<file path="src/rtl/pass2_scheduler.sv">
// Shares one padder and second-pass SHA-256 core among NUM_REQ first-pass cores:
// round-robin pick, load digest into padder, stream 16 word indices, return tagged result.
module pass2_scheduler #(
  parameter int unsigned NUM_REQ = 4,
  parameter int unsigned IDX_W   = $clog2(NUM_REQ),
  localparam int unsigned HASH_W = 256,
  localparam int unsigned CNT_W  = 4
) (
  input  logic                      clk,
  input  logic                      rst_n,
  input  logic [NUM_REQ-1:0]        req_i,
  input  logic [NUM_REQ*HASH_W-1:0] hash_i,
  output logic [NUM_REQ-1:0]        gnt_o,
  output logic                      pad_start_o,
  output logic [HASH_W-1:0]         pad_hash_o,
  output logic                      word_valid_o,
  output logic [CNT_W-1:0]          word_idx_o,
  input  logic                      core_done_i,
  input  logic [HASH_W-1:0]         core_digest_i,
  output logic                      res_valid_o,
  output logic [HASH_W-1:0]         res_digest_o,
  output logic [IDX_W-1:0]          res_idx_o,
  output logic                      busy_o
);

  localparam int unsigned WORDS = 16;

  typedef enum logic [1:0] {
    IDLE   = 2'd0,
    LOAD   = 2'd1,
    STREAM = 2'd2,
    WAIT   = 2'd3
  } state_e;

  state_e               state_q, state_d;
  logic [IDX_W-1:0]     win_q, win_d;
  logic [IDX_W-1:0]     rr_ptr_q, rr_ptr_d;
  logic [CNT_W-1:0]     cnt_q, cnt_d;
  logic [NUM_REQ-1:0]   gnt_q, gnt_d;
  logic                 pad_start_q, pad_start_d;
  logic [HASH_W-1:0]    pad_hash_q, pad_hash_d;
  logic                 word_valid_q, word_valid_d;
  logic [CNT_W-1:0]     word_idx_q, word_idx_d;
  logic                 res_valid_q, res_valid_d;
  logic [HASH_W-1:0]    res_digest_q, res_digest_d;
  logic [IDX_W-1:0]     res_idx_q, res_idx_d;
  logic                 busy_q, busy_d;

  logic                 found_c;
  logic [IDX_W-1:0]     pick_c;
  logic [HASH_W-1:0]    hash_arr [NUM_REQ];

  for (genvar g = 0; g < NUM_REQ; g++) begin : g_unpack
    assign hash_arr[g] = hash_i[g*HASH_W +: HASH_W];
  end

  // Round-robin: first set request at or after rr_ptr, wrapping at NUM_REQ-1.
  always_comb begin
    int unsigned      cand;
    logic [IDX_W-1:0] cand_idx;
    found_c  = 1'b0;
    pick_c   = '0;
    cand     = 0;
    cand_idx = '0;
    for (int unsigned i = 0; i < NUM_REQ; i++) begin
      cand = 32'(rr_ptr_q) + i;
      if (cand >= NUM_REQ) begin
        cand = cand - NUM_REQ;
      end
      cand_idx = IDX_W'(cand);
      if (!found_c && req_i[cand_idx]) begin
        found_c = 1'b1;
        pick_c  = cand_idx;
      end
    end
  end

  always_ff @(posedge clk or negedge rst_n) begin
    if (!rst_n) begin
      state_q      <= IDLE;
      win_q        <= '0;
      rr_ptr_q     <= '0;
      cnt_q        <= '0;
      gnt_q        <= '0;
      pad_start_q  <= 1'b0;
      pad_hash_q   <= '0;
      word_valid_q <= 1'b0;
      word_idx_q   <= '0;
      res_valid_q  <= 1'b0;
      res_digest_q <= '0;
      res_idx_q    <= '0;
      busy_q       <= 1'b0;
    end else begin
      state_q      <= state_d;
      win_q        <= win_d;
      rr_ptr_q     <= rr_ptr_d;
      cnt_q        <= cnt_d;
      gnt_q        <= gnt_d;
      pad_start_q  <= pad_start_d;
      pad_hash_q   <= pad_hash_d;
      word_valid_q <= word_valid_d;
      word_idx_q   <= word_idx_d;
      res_valid_q  <= res_valid_d;
      res_digest_q <= res_digest_d;
      res_idx_q    <= res_idx_d;
      busy_q       <= busy_d;
    end
  end

  // Outputs are computed one cycle ahead so each registered output lines up with its state.
  always_comb begin
    state_d      = state_q;
    win_d        = win_q;
    rr_ptr_d     = rr_ptr_q;
    cnt_d        = cnt_q;
    gnt_d        = '0;
    pad_start_d  = 1'b0;
    pad_hash_d   = pad_hash_q;
    word_valid_d = 1'b0;
    word_idx_d   = '0;
    res_valid_d  = 1'b0;
    res_digest_d = res_digest_q;
    res_idx_d    = res_idx_q;

    unique case (state_q)
      IDLE: begin
        if (found_c) begin
          win_d       = pick_c;
          gnt_d       = NUM_REQ'(1) << pick_c;
          pad_start_d = 1'b1;
          pad_hash_d  = hash_arr[pick_c];
          state_d     = LOAD;
        end
      end
      LOAD: begin
        rr_ptr_d     = (32'(win_q) == NUM_REQ - 1) ? '0 : win_q + IDX_W'(1);
        cnt_d        = '0;
        word_valid_d = 1'b1;
        word_idx_d   = '0;
        state_d      = STREAM;
      end
      STREAM: begin
        if (cnt_q == CNT_W'(WORDS - 1)) begin
          state_d = WAIT;
        end else begin
          cnt_d        = cnt_q + CNT_W'(1);
          word_valid_d = 1'b1;
          word_idx_d   = cnt_q + CNT_W'(1);
        end
      end
      WAIT: begin
        if (core_done_i) begin
          res_valid_d  = 1'b1;
          res_digest_d = core_digest_i;
          res_idx_d    = win_q;
          state_d      = IDLE;
        end
      end
      default: state_d = IDLE;
    endcase

    busy_d = (state_d != IDLE);
  end

  assign gnt_o        = gnt_q;
  assign pad_start_o  = pad_start_q;
  assign pad_hash_o   = pad_hash_q;
  assign word_valid_o = word_valid_q;
  assign word_idx_o   = word_idx_q;
  assign res_valid_o  = res_valid_q;
  assign res_digest_o = res_digest_q;
  assign res_idx_o    = res_idx_q;
  assign busy_o       = busy_q;

endmodule

</file>
<file path="config.mk">
export PLATFORM = ihp-sg13g2
export DESIGN_NAME = pass2_scheduler
export DESIGN_NICKNAME = d
export VERILOG_FILES = /design/src/rtl/pass2_scheduler.sv
export SDC_FILE = /design/constraint.sdc
export NUM_CORES = 1
export LEC_CHECK = 0
export BUFFER_PORTS_ARGS = -buffer_cell sg13g2_buf_4
export CAP_MARGIN = 10
export CORE_AREA = 18 18 599 602
export CTS_CLUSTER_SIZE = 5
export DETAILED_ROUTE_END_ITERATION = 6
export DIE_AREA = 0 0 617 620
export SLEW_MARGIN = 40
export SYNTH_ARGS = -nofsm -noshare
export SYNTH_HDL_FRONTEND = slang
export SYNTH_SLANG_ARGS = --single-unit
</file>
<file path="constraint.sdc">
create_clock -name clk -period 1.3 [get_ports clk]
set_input_delay 0 -clock clk [delete_from_list [all_inputs] [get_ports clk]]
set_output_delay 0 -clock clk [all_outputs]
set_load 0.02 [all_outputs]
</file>
After elaboration in Yosys (flattened, before gate mapping)
Cells that the tools add are included.

Logic and storage cells: 91. Register bits after elaboration: 536. Input bits: 1287. Output and inout port bits: 526.

Muxes and demuxes: 40. Equality and inequality tests: 6. Shift-type cells: 1. Add/sub/neg operators: 9. Reduce and logical (&&, ||, !) cells: 12. Order comparisons: 9. Bitwise gates (word level): 1.

Operators by type and width (count): $bmux 256 s2 (1); $mux 256 (2); $mux 2 (12); $mux 4 (5); $mux 1 (13); $ge 3x3->1 const B (4); $lt 2x3->1 const B (4); $bmux 1 s2 (4); $pmux 2 s4 (1); $pmux 4 s2 (1); $sub 2x1->2 const B (4); $add 2x2->3 const B (2); $eq 2x2->1 const B (3); $reduce_and 2->1 (3); $add 4x1->4 const B (1); $eq 4x4->1 const B (1); $reduce_bool 2->1 (2); $shl 1x2->4 const A (1); $add 2x1->3 const B (1); $ge 2x3->1 const B (1); $logic_and 1x1->1 (3); $logic_not 1->1 (3); $not 2->3 (1); $add 2x1->2 const B (1); 4 further kinds (4).

Longest topological paths before layout
Gate-level depths: netlist (run 1).

Word-level depth: 18. Depth in mapped cells: 9. Mapped depth without buffers: 5.

Least setup slack after synthesis (run 1)
OpenSTA, ideal clock, no wires.

Path type: flip-flop to flip-flop. From: register rr_ptr_q[0]. To: register pad_hash_q[176] (netlist: pad_hash_o[176]). Path slack: 0.065 ns. Required time: 1.173 ns. Period minus slack after synthesis: 1.235 ns. Stages on the path, launching flop included: 10. Setup time: 0.127 ns. Data arrival time: 1.108 ns. Buffers on the path: 4. Path through: dfrbpq_1 -> buf_16 -> nor2b_2 -> a221oi_1 -> buf_8 -> buf_16 -> buf_16 -> and3_1 -> o21ai_1 -> a22oi_1.

Cells in the longest elaborated chain, start to end: 18. Elaborated cells between the ends (all ways): 42. Classes of those cells: 7 x add/sub; 4 x order compare; 23 x mux; 1 x bitwise; 7 x reduce/logical.

RTL lines: start, declared (line 37) `logic [IDX_W-1:0] rr_ptr_q, rr_ptr_d;`; start signal, assigned (line 96) `rr_ptr_q <= rr_ptr_d;`; branches (longest 18 deep; another with $add 2x1->3); end signal, assigned (line 100) `pad_hash_q <= pad_hash_d;`; end, declared (line 41) `logic [HASH_W-1:0] pad_hash_q, pad_hash_d;`.

Several ways; the timed one is not identified. The select of a mux whose other input is x is not followed. A chain may end at the register's enable or synchronous reset.

Final worst setup path (run 1)
From: register rr_ptr_q[1]. To: register pad_hash_q[193] (netlist: pad_hash_o[193]).

Same word-level chain as after synthesis.

==> results of run 1 <==
[final cells by class]
class                      count  area, um^2  area share (%)
clock inverter                 1        5.44         0.00439
antenna                       28         152           0.123
clock buffer                 130        5880            4.74
multi-input combinational   1632       20500            16.5
inverter                     545        2970            2.40
timing repair buffer        4256       68300            55.0
sequential                   536       26300            21.2
[tightest hold or removal path, stage by stage]
cell      delay [ns]
buf_4           0.08
a221oi_1        0.16
a22oi_1         0.07
[sequential cells by signal, summed over array words and instances, names as in the netlist]
signal,cells
rr_ptr_q,2
gnt_o,4
busy_o,1
word_valid_o,1
pad_hash_o,256
pad_start_o,1
res_valid_o,1
res_idx_o,2
word_idx_o,4
cnt_q,4
state_q,2
win_q,2
res_digest_o,256
[cell usage after synthesis, drive strengths merged]
| master | count |
|---|---|
| nand3 | 3 |
| nor3 | 2 |
| nor2b | 7 |
| nand2 | 6 |
| nand2b | 5 |
| and2 | 6 |
| a21oi | 284 |
| xor2 | 1 |
| dfrbpq | 536 |
| o21ai | 269 |
| inv | 545 |
| nor4 | 1 |
| mux2 | 259 |
| nor2 | 10 |
| a221oi | 257 |
| a22oi | 257 |
| or2 | 2 |
| xnor2 | 3 |
| and3 | 257 |
| buf | 307 |
| a21o | 3 |
[layer usage]
metal / up-vias / GRT usage, % / wire length [um]
Metal1: 19500 / - / -
Metal2: 23400 / 30.5 / 201000
Metal3: 4590 / 20.8 / 182000
Metal4: 430 / 2.53 / 53100
Metal5: - / 0.340 / 5150
[cells in the final DEF (no fill, tap or decap), drive strengths merged]
cell and count:
xor2 1, and2 6, xnor2 3, nor2b 7, inv 546, nor2 10
dfrbpq 536, or2 2, mux2 259, o21ai 269, a22oi 257, nor3 2
nor4 1, a221oi 257, nand2 6, and3 257, nand3 3, a21o 3
antennanp 28, buf 2836, nand2b 5, dlygate4sd3 1550, a21oi 284
[path summary, 6_finish.rpt]
check                                           start                     endpoint  slack, ns
min in group asynchronous                       rst_n  pad_hash_o[200]$_DFFE_PN0P_       0.49
hold reg to reg            pad_hash_o[94]$_DFFE_PN0P_   pad_hash_o[94]$_DFFE_PN0P_       0.30
setup reg to reg              rr_ptr_q[1]$_DFFE_PN0P_  pad_hash_o[193]$_DFFE_PN0P_      -0.61
setup / recovery              rr_ptr_q[1]$_DFFE_PN0P_  pad_hash_o[193]$_DFFE_PN0P_      -0.61
max in group asynchronous                       rst_n  pad_hash_o[141]$_DFFE_PN0P_       0.26
hold / removal                            hash_i[865]   pad_hash_o[97]$_DFFE_PN0P_       0.03
[power groups by stage]
stage	sequential, mW	clock [mW]	combinational (mW)
after floorplan	40.2	0	14.5
after global placement	37.2	0	45.3
after detailed placement	37.3	0	45.6
after CTS	37.3	21.2	53.4
after global routing	38.1	22.2	60.1
final	37.6	21.4	57.6
[logic make-up (layout without fill, tap and decap cells)]
kind of cell,count (synthesis),after routing,share of synthesized area [%]
xor+xnor,4,4,0.107
flops,536,536,48.2
mux,259,259,8.63
simple gates,299,299,6.66
compound gates,1070,1070,21.5
other cells,0,28,0
buf+inv,852,4932,14.9
[repair_timing]
item / CTS / global route
hold buffers: 1102 / 448
pin swaps: 288 / 182
setup endpoints to repair: 470 / 306
endpoints found under the hold margin: 520 / 409
setup buffers: 90 / 56
gates resized for setup: 476 / 191
==> flow_metrics.tcl, run 1 <==
set metrics [dict create \
    crit_slowest_cell "dfrbpq_2" \
    core_um2 338000 \
    violations "max-fanout violations, negative setup slack" \
    syn_area_um2 54500 \
    tap_cells 0 \
    hpwl_um 334000 \
    synthToLayoutAreaGrowth_pct 128 \
    hold_depth 3 \
    fin_ws_ns -0.613 \
    relSlewSlack_pct 83.9 \
    clock.fmax_mhz 523 \
    grt.total_usage_pct 13.3 \
    worstPathRequired_ns 1.55 \
    initial_core_util_pct 16.1 \
    wire_per_inst_um 61.9 \
    overflow 0 \
    power_density_nw_per_um2 940 \
    synth_area_leader_cell "dfrbpq_1" \
    drive_above_1_share_pct 37.2 \
    combPwrFrac_pct 49.4 \
    slowest_delay_ns 0.22 \
    utilization_pct 36.7 \
    fin_area_um2 124000 \
    grt_pass1_vias 43000 \
    syn_avg_cell_area_um2 18.0 \
    ir_drop_mv 26.3 \
    cp-end-kind "flip-flop" \
    arrival_ns 2.16 \
    seq_area_frac_synth_pct 48.2 \
    numCtsBuffers 125 \
    syn_nets 4307 \
    dr.pass1.iters 5 \
    tightestPinTransition_ns 0.405 \
    crit_family "buffers and inverters" \
    finalSetupViolCount 276 \
    nFillCells 19700 \
    globalplace.congestion 0.695 \
    p_sw_share_pct 34.7 \
    switching_power_mw 40.5 \
    fin_nets 8383 \
    path_max_fanout 8 \
    crit_path_frequent_cell "buf_2" \
    viasPerCell 6.72 \
    hold_path.class "in2reg" \
    synth_area_leaders "dfrbpq_1 48%, mux2_1 8.6%, a221oi_1 6.8%, and3_1 6.0%, inv_1 5.4%" \
    root_buffer "buf_16" \
    die_area_um2 383000 \
    critPathBufInv 7 \
    path_clk_slew_ns 0.03 \
    drtIter0Drc 5667 \
    whs_ns 0.0257 \
    num_rows 154 \
    power.leakage_nw 15200 \
    stdcell_count 7128 \
    p_int_mw 76.0 \
    place_inst 5297 \
    dieHeight_um 620 \
    fin_tns_setup_ns -81.04 \
    grt_max_degree 17 \
    maxCapViolations 0 \
    min_period_over_period_pct 147 \
    grt_pass1_wl_um 518000 \
    clock_path_buffers 3 \
    r2r_cells 12 \
    portBuffers 1812 \
    power_mw 117 \
    cts_tree "done" \
    synthCells 3020 \
    yosysWarnings 1 \
    p_seq_share_pct 32.3 \
    place_ws_ns -0.692 \
    path_cells "buf_2 -> and2_1 -> a22oi_1 -> buf_2 -> buf_16 -> buf_1 -> buf_2 -> buf_8 -> buf_1 -> a21oi_1 -> o21ai_1 -> a22oi_1" \
    synth_top_area_share_pct 48.2 \
    status "complete, but fails checks" \
    placed_area_um2 85000 \
    cp_num_cells 12 \
    h-tree-depth 4 \
    period_needed_ns 1.91 \
    cts_sinks 536 \
    start_kind "flip-flop" \
    path_class "reg2reg" \
    synth_cell_types 29 \
    ys_ff_latch 536 \
    die_w_um 617 \
    route.vias.total 47900 \
    clock_skew_ns 0.0884 \
    rsz0062_at_grt "true" \
    hold_violations 0 \
    drv_fanout 1 \
    pin_count 1813 \
    drc_errors 0 \
    clkPwrFrac_pct 18.3 \
    clock_latency_ns 0.43 \
    drv_slew 0 \
    wl_um 442000 \
    ant_nets 0 \
    antenna_found_initial 85 \
]
No activity file was read; power rests on OpenSTA's default activity.
==> inputs of run 2 (changes only) <==
--- a/config.mk
+++ b/config.mk
@@ -5,7 +5,7 @@
 export SDC_FILE = /design/constraint.sdc
 export NUM_CORES = 1
 export LEC_CHECK = 0
-export BUFFER_PORTS_ARGS = -buffer_cell sg13g2_buf_4
+export BUFFER_PORTS_ARGS = -buffer_cell sg13g2_buf_2
 export CAP_MARGIN = 10
 export CORE_AREA = 18 18 599 602
 export CTS_CLUSTER_SIZE = 5
==> constraint.sdc (replaced) <==
create_clock -name clk -period 1.6 [get_ports clk]
set_input_delay 0 -clock clk [delete_from_list [all_inputs] [get_ports clk]]
set_output_delay 0 -clock clk [all_outputs]
set_load 0.02 [all_outputs]
==> run 2 against run 1 <==
  * Clock skew is 0.071 ns lower
  * The run still ends with max-fanout violations, negative setup slack unresolved
  * Critical path depth is 2 lower
  * Largest cell class unchanged
  * Sequential power is 20% lower
  * Core utilization is 4.4 points lower
  * Global-route usage is 0.40 points lower
  * Cell count is 4.3% lower
  * Sequential share of layout area is 2.9 points higher
  * First-iteration DRC count is 2.1% lower
  * Non-clock buffer count is 305 lower
  * Routed wire length is 2.4% lower
  * Power is 23% lower
  * Via count is 1.9% lower
==> flow_metrics.tcl, run 2 (synthesis results as in run 1) <==
set metrics [dict create \
    status "complete, but fails checks" \
    violations "max-fanout violations, negative setup slack" \
    die_area_um2 383000 \
    numCtsBuffers 125 \
    crit_path_frequent_cell "buf_2" \
    drtIter0Drc 5550 \
    initial_core_util_pct 16.1 \
    fin_area_um2 109000 \
    antenna_found_initial 93 \
    clock.fmax_mhz 607 \
    reg2reg_to "pad_hash_o[139]$_DFFE_PN0P_" \
    min-delay-start "hash_i[195]" \
    drc_errors 0 \
    wire_per_inst_um 63.2 \
    drv_slew 0 \
    grt_pass1_wl_um 501000 \
    overflow 0 \
    pin_count 1813 \
    min_period_over_period_pct 103 \
    path_max_fanout 8 \
    num_rows 154 \
    relSlewSlack_pct 81.8 \
    mostFrequentLayoutCell "buf_2" \
    tap_cells 0 \
    viasPerCell 6.89 \
    reg2reg_slack_ns -0.05 \
    globalplace.congestion 0.703 \
    ir_drop_mv 19.7 \
    ant_nets 0 \
    fin_ws_ns -0.0476 \
    start_kind "flip-flop" \
    hold_violations 0 \
    cts_sinks 536 \
    min_to "pad_hash_o[195]$_DFFE_PN0P_" \
    maxCapViolations 0 \
    grt.total_usage_pct 12.9 \
    power_mw 89.7 \
    power_density_nw_per_um2 823 \
    clock_skew_ns 0.0172 \
    drv_fanout 1 \
    cp_num_cells 10 \
    slowest_delay_ns 0.34 \
    rsz0062_at_grt "true" \
    crit_slowest_cell "a221oi_1" \
    period_needed_ns 1.65 \
    crit_family "compound AO/OA/AOI/OAI gates" \
    power.leakage_nw 15700 \
    die_w_um 617 \
    hold_path.class "in2reg" \
    clock_path_buffers 3 \
    cp-end-kind "flip-flop" \
    wl_um 431000 \
    cts_tree "done" \
    grt_pass1_vias 41900 \
    place_inst 5227 \
    reg2reg_from "rr_ptr_q[0]$_DFFE_PN0P_" \
    stdcell_count 6823 \
    r2r_cells 10 \
    worstPathRequired_ns 1.82 \
    portBuffers 1812 \
    final_cell_mix "1,969 x buf_2, 1,336 x dlygate4sd3_1, 544 x inv_1, 534 x dfrbpq_1, 284 x buf_1" \
    hpwl_um 331000 \
    place_ws_ns -0.779 \
    path_class "reg2reg" \
    fin_nets 8078 \
    critPathBufInv 5 \
    synthToLayoutAreaGrowth_pct 100 \
    finalSetupViolCount 5 \
    path_cells "buf_2 -> nor2b_1 -> o21ai_1 -> a21oi_2 -> buf_8 -> buf_16 -> buf_4 -> buf_2 -> a221oi_1 -> a22oi_1" \
    grt_max_degree 17 \
    clock_latency_ns 0.39 \
    root_buffer "buf_16" \
    route.vias.total 47000 \
    dieHeight_um 620 \
    drive_above_1_share_pct 38.0 \
    placed_area_um2 73500 \
    core_um2 338000 \
    arrival_ns 1.87 \
    hold_depth 5 \
    dr.pass1.iters 5 \
    h-tree-depth 4 \
    path_clk_slew_ns 0.03 \
    tightestPinTransition_ns 0.458 \
]
## run 2: changes by cell type in the layout (fill, tap and decap cells not counted), sizes merged
cell	delta
dlygate4sd3	-214
buf	-91
## run 2: worst reg2reg max path, delay by kind of cell, from the launching register on
kind	cells	stage delay [ns]
flops	1	0.19
simple gates	1	0.08
compound gates	4	0.68
buf+inv	5	0.55
## run 2: area by class of cell
class | instances | area [um^2]
antenna | 28 | 152
clock buffer | 130 | 5880
clock inverter | 1 | 5.44
fill | 20800 | 229000
inverter | 545 | 2970
multi-input combinational | 1632 | 20600
sequential | 536 | 26300
timing repair buffer | 3951 | 53200
## run 2: through the flow
step	util (%)	hold WS [ns]	setup TNS [ns]
after floorplan	-	0.0970	0
after global placement	21.7	0.192	-32.46
after detailed placement	21.7	0.190	-49.61
after CTS	29.0	-0.173	-4.89
after global routing	32.3	-0.00549	-1.56
final	32.3	0.0816	-0.0876
## run 2: metal layers
layer	part of all wire [%]	up-vias	routed length, um	GRT usage, %
Metal5	1.4	-	6050	0.442
Metal4	12	385	51900	2.15
Metal3	42	4849	180000	20.4
Metal2	45	22900	194000	29.4
Metal1	-	18900	-	-
## run 2: worst max-delay path by stage
stage,startpoint,to,slack [ns]
2_1_floorplan,rr_ptr_q[0]$_DFFE_PN0P_,pad_hash_o[176]$_DFFE_PN0P_,0.37
3_3_place_gp,rr_ptr_q[0]$_DFFE_PN0P_,pad_hash_o[182]$_DFFE_PN0P_,-0.50
3_5_place_dp,rr_ptr_q[0]$_DFFE_PN0P_,pad_hash_o[181]$_DFFE_PN0P_,-0.78
4_1_cts,rr_ptr_q[1]$_DFFE_PN0P_,pad_hash_o[181]$_DFFE_PN0P_,-0.12
5_1_grt,rr_ptr_q[1]$_DFFE_PN0P_,pad_hash_o[182]$_DFFE_PN0P_,-0.09
6_report,rr_ptr_q[0]$_DFFE_PN0P_,pad_hash_o[139]$_DFFE_PN0P_,-0.05
## run 2: power breakdown
part           switching, mW  total, mW  internal, mW
Clock                   5.64       17.4          11.7
Combinational           23.7       42.2          18.5
Sequential              2.89       30.1          27.2
Total                   32.2       89.7          57.4
## run 2: timing repair
item | CTS | global route
setup endpoints to repair | 255 | 251
pin swaps | 30 | 440
setup buffers | 26 | 88
gates resized for setup | 102 | 631
hold endpoints to repair | 520 | 258
hold buffers | 1077 | 259
==> inputs of run 3 (changes only) <==
--- a/config.mk
+++ b/config.mk
@@ -11,6 +11,7 @@
 export CTS_CLUSTER_SIZE = 5
 export DETAILED_ROUTE_END_ITERATION = 6
 export DIE_AREA = 0 0 617 620
+export HOLD_SLACK_MARGIN = 0.02
 export SLEW_MARGIN = 40
 export SYNTH_ARGS = -nofsm -noshare
 export SYNTH_HDL_FRONTEND = slang
==> constraint.sdc (replaced) <==
create_clock -name clk -period 1.7 [get_ports clk]
set_input_delay 0 -clock clk [delete_from_list [all_inputs] [get_ports clk]]
set_output_delay 0 -clock clk [all_outputs]
set_load 0.02 [all_outputs]
==> run 3 against run 2 <==
  * The run ends with negative hold slack, max-fanout violations, negative setup slack unresolved
  * Setup slack got worse by 0.047 ns
  * Count of clock-buffer cells in the layout did not move
  * Die area did not move
  * Core utilization fell by 0.26 points
  * First-iteration DRC count rose by 9.7%
  * Clock power fell by 6%
  * Critical endpoint is now pad_hash_o[201]$_DFFE_PN0P_
==> flow_metrics.tcl, run 3 (synthesis results as in run 1) <==
set metrics [dict create \
    tightestPinTransition_ns 0.582 \
    r2r_cells 11 \
    hold_depth 4 \
    combPwrFrac_pct 45.8 \
    power_mw 82.5 \
    clock.fmax_mhz 557 \
    drive_above_1_share_pct 36.3 \
    fin_nets 8129 \
    status "complete, but fails checks" \
    seqCellArea_um2 26300 \
    die_area_um2 383000 \
    multi_input_area_um2 20400 \
    cts_sinks 536 \
    wire_per_inst_um 63.0 \
    die_w_um 617 \
    p_seq_share_pct 34.3 \
    ant_nets 0 \
    final_cell_mix "1,974 x buf_2, 1,432 x dlygate4sd3_1, 544 x inv_1, 533 x dfrbpq_1, 313 x buf_1" \
    drc_errors 0 \
    grt.total_usage_pct 12.8 \
    start_kind "flip-flop" \
    numCtsBuffers 125 \
    viasPerCell 6.95 \
    power.leakage_nw 15700 \
    p_int_mw 52.5 \
    path_max_fanout 8 \
    min_to "pad_hash_o[129]$_DFFE_PN0P_" \
    clkPwrFrac_pct 19.8 \
    arrival_ns 2.05 \
    rsz0062_at_grt "true" \
    stdcell_count 6872 \
    ir_drop_mv 17.1 \
    dieHeight_um 620 \
    route.vias.total 47700 \
    grt_max_degree 17 \
    reg2reg_slack_ns -0.09 \
    whs_ns -0.0320 \
    hold_violations 1 \
    min-delay-start "hash_i[641]" \
    dr.pass1.iters 7 \
    initial_core_util_pct 16.1 \
    mostFrequentLayoutCell "buf_2" \
    period_needed_ns 1.79 \
    drtIter0Drc 6089 \
    reg2reg_to "pad_hash_o[201]$_DFFE_PN0P_" \
    clock_latency_ns 0.40 \
    antenna_found_initial 92 \
    finalSetupViolCount 8 \
    portBuffers 1812 \
    root_buffer "buf_16" \
    drv_slew 0 \
    tap_cells 0 \
    reg2reg_from "rr_ptr_q[0]$_DFFE_PN0P_" \
    hpwl_um 328000 \
    h-tree-depth 4 \
    nFillCells 20900 \
    grt_pass1_vias 41700 \
    place_inst 5209 \
    fin_tns_setup_ns -0.331 \
    core_um2 338000 \
    cp-end-kind "flip-flop" \
    drv_fanout 1 \
    clock_path_buffers 3 \
    clock_skew_ns 0.0497 \
    power_density_nw_per_um2 763 \
    globalplace.congestion 0.700 \
    cts_tree "done" \
    worstPathRequired_ns 1.96 \
    synthToLayoutAreaGrowth_pct 98.4 \
    placed_area_um2 72800 \
    pin_count 1813 \
    overflow 0 \
    grt_pass1_wl_um 499000 \
    path_clk_slew_ns 0.03 \
    relSlewSlack_pct 76.8 \
    min_period_over_period_pct 106 \
    place_ws_ns -0.596 \
    fin_ws_ns -0.0941 \
    violations "negative hold slack, max-fanout violations, negative setup slack" \
    p_sw_share_pct 36.3 \
    switching_power_mw 29.9 \
    fin_area_um2 108000 \
    num_rows 154 \
    hold_path.class "in2reg" \
    path_class "reg2reg" \
    maxCapViolations 0 \
    wl_um 433000 \
]
[run 3: worst max-delay path by stage]
stage	startpoint	to	slack, ns
2_1_floorplan	rr_ptr_q[0]$_DFFE_PN0P_	pad_hash_o[176]$_DFFE_PN0P_	0.47
3_3_place_gp	rr_ptr_q[0]$_DFFE_PN0P_	pad_hash_o[237]$_DFFE_PN0P_	-0.27
3_5_place_dp	rr_ptr_q[0]$_DFFE_PN0P_	pad_hash_o[121]$_DFFE_PN0P_	-0.60
4_1_cts	rr_ptr_q[0]$_DFFE_PN0P_	pad_hash_o[176]$_DFFE_PN0P_	-0.02
5_1_grt	rr_ptr_q[0]$_DFFE_PN0P_	pad_hash_o[122]$_DFFE_PN0P_	-0.19
6_report	rr_ptr_q[0]$_DFFE_PN0P_	pad_hash_o[201]$_DFFE_PN0P_	-0.09
[run 3: what timing repair did]
action                                  in CTS  in global routing
endpoints found under the setup margin     257                267
hold endpoints to repair                   515                360
setup buffers                                7                 73
gates resized for setup                     43                539
hold buffers                              1070                367
pin swaps                                    9                329
[run 3: power groups by stage]
| stage | logic [mW] | clock network [mW] | registers (mW) |
|---|---|---|---|
| 2_1_floorplan | 11.1 | 0 | 30.7 |
| 4_1_cts | 32.2 | 16.2 | 28.1 |
| 3_3_place_gp | 29.9 | 0 | 28.0 |
| 6_report | 37.8 | 16.4 | 28.3 |
| 3_5_place_dp | 30.1 | 0 | 28.1 |
| 5_1_grt | 39.5 | 16.9 | 28.7 |
[run 3: layout make-up]
type	instances	area share (%)
Timing Repair Buffer	4002	48.5
Inverter	545	2.75
Sequential cell	536	24.3
Clock buffer	130	5.43
Antenna cell	26	0.131
Clock inverter	1	0.00504
Multi-Input combinational cell	1632	18.9
[run 3: metal layers]
metal / share of wire (%) / wire (um) / GRT usage, %
Metal2: 45 / 194000 / 29.5
Metal3: 41 / 178000 / 20.1
Metal4: 13 / 55000 / 2.14
Metal5: 1.4 / 6160 / 0.463
[run 3: critical path, stage by stage, from the launching register on]
cell      delay [ns]
dfrbpq_2        0.20
nor2b_2         0.10
a221oi_1        0.13
buf_2           0.14
buf_1           0.10
buf_8           0.09
buf_4           0.12
buf_1           0.12
buf_1           0.20
a21oi_1         0.15
o21ai_1         0.18
a22oi_1         0.12
[run 3: through the flow]
stage | utilization (%) | hold slack [ns]
floorplan | - | 0.0970
global placement | 21.5 | 0.190
detailed placement | 21.6 | 0.190
CTS | 28.5 | -0.222
global route | 32.0 | -0.139
finish | 32.0 | -0.0320
